<file path="src/rtl/multicycle_ctrl.sv">
// Multi-cycle control sequencer: owns the PC and steps each instruction through FETCH/DECODE/EXEC/MEM/WB.
// Optional single-step parking in IDLE is enabled by defining MULTICYCLE_CTRL_SINGLE_STEP_EN.
module multicycle_ctrl #(
  parameter int PC_W = 3
) (
  input  logic            clk,
  input  logic            rst,
  input  logic            start,
  input  logic [2:0]      opcode,
  input  logic            zero,
  input  logic [PC_W-1:0] branch_target,
  input  logic [PC_W-1:0] jump_target,
`ifdef MULTICYCLE_CTRL_SINGLE_STEP_EN
  input  logic            step,
`endif
  output logic [PC_W-1:0] instr_addr,
  output logic            ir_write,
  output logic            alu_src,
  output logic            mem_read,
  output logic            mem_write,
  output logic            reg_write,
  output logic            busy,
  output logic            done,
  output logic [2:0]      state_dbg
);

  localparam logic [2:0] ST_IDLE   = 3'd0;
  localparam logic [2:0] ST_FETCH  = 3'd1;
  localparam logic [2:0] ST_DECODE = 3'd2;
  localparam logic [2:0] ST_EXEC   = 3'd3;
  localparam logic [2:0] ST_MEM    = 3'd4;
  localparam logic [2:0] ST_WB     = 3'd5;
  localparam logic [2:0] ST_HALTED = 3'd6;

  localparam logic [2:0] OP_NOP  = 3'd0;
  localparam logic [2:0] OP_LW   = 3'd1;
  localparam logic [2:0] OP_SW   = 3'd2;
  localparam logic [2:0] OP_ADD  = 3'd3;
  localparam logic [2:0] OP_ADDI = 3'd4;
  localparam logic [2:0] OP_BEQ  = 3'd5;
  localparam logic [2:0] OP_JMP  = 3'd6;
  localparam logic [2:0] OP_HALT = 3'd7;

  localparam logic [PC_W-1:0] PC_ZERO = {PC_W{1'b0}};
  localparam logic [PC_W-1:0] PC_ONE  = {{(PC_W-1){1'b0}}, 1'b1};

  // Where an instruction goes once it retires: straight to the next fetch, or parked in IDLE.
`ifdef MULTICYCLE_CTRL_SINGLE_STEP_EN
  localparam logic [2:0] ST_RET = ST_IDLE;
  logic step_s;
  assign step_s = step;
`else
  localparam logic [2:0] ST_RET = ST_FETCH;
  logic step_s;
  assign step_s = 1'b0;
`endif

  logic [2:0]      state_r;
  logic [2:0]      next_state_s;
  logic [PC_W-1:0] pc_r;
  logic [PC_W-1:0] pc_next_s;
  logic [2:0]      op_r;
  logic [2:0]      op_next_s;

  // State, program counter and latched opcode registers.
  always_ff @(posedge clk or posedge rst) begin
    if (rst) begin
      state_r <= ST_IDLE;
      pc_r    <= PC_ZERO;
      op_r    <= OP_NOP;
    end else begin
      state_r <= next_state_s;
      pc_r    <= pc_next_s;
      op_r    <= op_next_s;
    end
  end

  // Next-state, next-PC and opcode-latch decode.
  always_comb begin
    next_state_s = state_r;
    pc_next_s    = pc_r;
    op_next_s    = op_r;
    case (state_r)
      ST_IDLE: begin
        if (start || step_s) begin
          next_state_s = ST_FETCH;
        end else begin
          next_state_s = ST_IDLE;
        end
      end
      ST_FETCH: begin
        pc_next_s    = pc_r + PC_ONE;
        next_state_s = ST_DECODE;
      end
      ST_DECODE: begin
        op_next_s = opcode;
        case (opcode)
          OP_NOP:  next_state_s = ST_RET;
          OP_JMP: begin
            pc_next_s    = jump_target;
            next_state_s = ST_RET;
          end
          OP_HALT: next_state_s = ST_HALTED;
          default: next_state_s = ST_EXEC;
        endcase
      end
      ST_EXEC: begin
        case (op_r)
          OP_ADD, OP_ADDI: next_state_s = ST_WB;
          OP_LW, OP_SW:    next_state_s = ST_MEM;
          OP_BEQ: begin
            if (zero) begin
              pc_next_s = branch_target;
            end else begin
              pc_next_s = pc_r;
            end
            next_state_s = ST_RET;
          end
          default: next_state_s = ST_RET;
        endcase
      end
      ST_MEM: begin
        if (op_r == OP_LW) begin
          next_state_s = ST_WB;
        end else begin
          next_state_s = ST_RET;
        end
      end
      ST_WB: next_state_s = ST_RET;
      ST_HALTED: begin
        if (start) begin
          pc_next_s    = PC_ZERO;
          next_state_s = ST_FETCH;
        end else begin
          next_state_s = ST_HALTED;
        end
      end
      default: next_state_s = ST_IDLE;
    endcase
  end

  // Moore strobe decode; reset clears the state so strobes drop asynchronously.
  always_comb begin
    ir_write  = 1'b0;
    alu_src   = 1'b0;
    mem_read  = 1'b0;
    mem_write = 1'b0;
    reg_write = 1'b0;
    busy      = 1'b0;
    done      = 1'b0;
    case (state_r)
      ST_IDLE: busy = 1'b0;
      ST_FETCH: begin
        ir_write = 1'b1;
        busy     = 1'b1;
      end
      ST_DECODE: busy = 1'b1;
      ST_EXEC: begin
        alu_src = (op_r == OP_LW) || (op_r == OP_SW) || (op_r == OP_ADDI);
        busy    = 1'b1;
      end
      ST_MEM: begin
        alu_src   = (op_r == OP_LW) || (op_r == OP_SW) || (op_r == OP_ADDI);
        mem_read  = (op_r == OP_LW);
        mem_write = (op_r == OP_SW);
        busy      = 1'b1;
      end
      ST_WB: begin
        reg_write = 1'b1;
        busy      = 1'b1;
      end
      ST_HALTED: done = 1'b1;
      default:   busy = 1'b0;
    endcase
  end

  assign instr_addr = pc_r;
  assign state_dbg  = state_r;

endmodule

</file>
<file path="config.mk">
export PLATFORM = asap7
export DESIGN_NAME = multicycle_ctrl
export DESIGN_NICKNAME = d
export VERILOG_FILES = /design/src/rtl/multicycle_ctrl.sv
export SDC_FILE = /design/constraint.sdc
export NUM_CORES = 1
export LEC_CHECK = 0
export CAP_MARGIN = 10
export CORE_MARGIN = 1.5
export CORE_UTILIZATION = 61
export CORNER = TC
export CTS_CLUSTER_DIAMETER = 40
export DETAILED_ROUTE_END_ITERATION = 7
export DONT_BUFFER_PORTS = 1
export GPL_ROUTABILITY_DRIVEN = 1
export GPL_TIMING_DRIVEN = 0
export PLACE_DENSITY_LB_ADDON = 0.15
export SETUP_SLACK_MARGIN = 10.0
export SYNTH_ARGS = -nofsm -noshare
export SYNTH_HDL_FRONTEND = slang
export SYNTH_SLANG_ARGS = --single-unit
export TNS_END_PERCENT = 30
</file>
<file path="constraint.sdc">
# times in ps, capacitances in fF
create_clock -name clk -period 300 [get_ports clk]
set_input_delay 30 -clock clk [delete_from_list [all_inputs] [get_ports clk]]
set_output_delay 30 -clock clk [all_outputs]
set_load 0.5 [all_outputs]
</file>
==> results.yml <==
final_layout:
  area_delta_synth_final_pct: 14.7
  fillCellCount: 102
  regArea_um2: 3.41
  multi_input_area_um2: 6.81
  drive_above_1_share: 0.366
  fin_area_um2: 13.0
  finalCoreUtilization: 0.751
  n_antenna_cell: 0
  final_nets: 115
floorplanning:
  die_height_um: 7.31
  start_util: 0.655
  dieWidth_um: 7.31
  ios: 26
  core_um2: 17.3
  rows: 15
  die-area_um2: 53.4
sta:
  max_freq_mhz: 3660
  fin_skew_ps: 2.58
  hold_viol_final: 0
  post-route-period-util: 0.910
  setup_violations: 0
  setup_tns_ps: 0
  worstMarginPinSlew_ps: 80.4
  rsz0062_at_grt: "no"
  max_slew_margin: 0.749
  fin_crit_ps: 273
  setup_ws_ps: 27.0
  final-max-slew-violation-count: 0
critical_path:
  cp_slowest_stage_delay_ps: 67
  start_kind: "flip-flop"
  crit_chain: "BUFx2 -> NOR2x1 -> AND2x2 -> AO21x1 -> AND2x2"
  required_ps: 270
  cp_num_buf_inv: 1
  crit_top_cell: "AND2x2"
  cp_top_family: "simple AND/OR/NAND/NOR gates"
  crit_slowest_cell: "DFFASRHQNx1"
  critical_path_peak_fanout: 10
  cp_data_arrival_time_ps: 243
  critPathCaptureType: "output pin"
  critPathKind: "reg2out"
placement:
  postPlaceCellArea_um2: 12.5
  port_buffers: 0
  dp_hpwl_um: 191
  gp_congestion: 0.533
  post-place-ws_ps: 50.2
power_and_ir_drop:
  vdd_ir_drop_max_mv: 7.01
  finalPower_mw: 0.333
  p_leak_nw: 8.49
  p_per_area_nw_per_um2: 25700
synthesis:
  synth_xor_area_frac: 0.0567
  synth_largest_area_cell: "DFFASRHQNx1"
  syn_inst: 87
  synth_top_area_frac: 0.302
  yosysSeqAreaShare: 0.302
  ys_top_cells_by_count: "11 x INVx1, 9 x DFFASRHQNx1, 8 x AO21x1, 8 x OA21x2, 5 x NAND2x1"
  synth_area_leaders: "DFFASRHQNx1 30%, OA21x2 7.2%, AO21x1 6.2%"
  async_reset_ff_frac: 1.00
  synth_most_common_cell: "INVx1"
  syn-cell-area_um2: 11.3
  avgSynthCellArea_um2: 0.130
  synthFlopType: "DFFASRHQNx1"
  synth_fa_ha_area_frac: 0
  yosys_warnings: 1
  ys_types: 30
  synth_comb_area_leader: "compound AO/OA/AOI/OAI gates"
  yosys_register_bits: 9
  yosys.area_share.simple: 0.255
  synth_compound_area_frac: 0.290
clock_network:
  cts.sinks: 9
  cts_inserted_buffers: 3
  cts_tree: "built"
  path_clk_slew_ps: 18
  cts_buffer_depth: 2
  worstSkewPairLatency_ps: 39
  cts_root_buf: "BUFx2"
  h-tree-depth: 1
  post-cts-setup-buffer-count: 0
drt:
  route.detailed.drc: 0
  wl_um: 239
  drtAntennaViolNets: 0
  route.detailed.wl_per_inst_um: 1.82
  drtPass1Iterations: 3
  viasPerCell: 6.44
  drtIter0Drc: 37
  dr_total_vias: 843
global_route:
  m4_usage: 0.0308
  grt_max_degree: 11
  busiest_layer: "M3"
  grt_pass1_wl_um: 369
  grtUsageTotal: 0.0568
  gr-usage-m3: 0.111
  grt_pass1_vias: 818
  gr-total-overflow: 0
  grtUsagem2: 0.109
run_status:
  outcome: "complete, no violations"
hold_path:
  worstHoldPathType: "in2async"
run:
  maxCapViolations: 0
what timing repair did:
| action | in CTS | in global routing |
|---|---|---|
| resized for setup | 0 | 0 |
| hold buffers | 2 | 0 |
| endpoints found under the setup margin | 0 | 0 |
| endpoints found under the hold margin | 10 | 0 |
final cells by class:
class,instances,area share
tap,30,0.0674
inverter,13,0.0472
sequential,9,0.263
clock buffer,4,0.0225
multi-input combinational,60,0.525
tie,9,0.0303
buffer,4,0.0337
timing repair buffer,2,0.0112
logic make-up after synthesis:
kind of cell | Yosys count
AOI/OAI and AO/OA | 28
and+or+nand+nor | 28
buffers and inverters | 17
DFF | 9
xor gates and xnor gates | 4
other | 1
power breakdown:
part	switching [mW]	internal [mW]	leakage (nW)	total [mW]
Clock	0.0124	0.0135	0.273	0.0258
Combinational	0.111	0.116	6.62	0.227
Sequential	0.0167	0.0636	1.60	0.0804
metal layers:
layer	routed length (um)	vias to the layer above
M1	-	320
M5	15	0
M6	0	0
M4	28	18
M2	82	446
M7	0	-
M3	113	59
layout by cell type (no fill, tap or decap), types with 2 or more instances in the layout:
cell type    count
AO22x1           2
AO21x1           8
INVx1           11
NAND2x1          5
AND2x2           4
OA21x2           8
BUFx6f           2
AOI211x1         2
DFFASRHQNx1      9
XOR2x2           3
OR2x2            4
AO221x1          4
BUFx2            8
TIEHIx1          9
AND3x1           4
NOR2x1           4
flip-flops by register name, summed over array words and instances (netlist names):
name and flops:
op_r 3, state_dbg 3, instr_addr 3
path summary, 6_finish.rpt:
path	start	endpoint	slack, ps	cells past startpoint
max in group asynchronous	rst	op_r[1]	273	2
min in group clk	opcode[0]	op_r[0]	13	2
max reg2reg	state_dbg[1]	instr_addr[2]	49	5
min	rst	op_r[2]	5	2
min reg2reg	instr_addr[2]	instr_addr[2]	78	2
max	state_dbg[1]	alu_src	27	5
metrics by stage:
stage,hold slack (ps),cells
floorplan,27.6,95
global placement,32.4,125
detailed placement,33.0,125
CTS,5.47,131
global route,6.14,131
finish,4.76,131
(Power assumes the default switching activity.)
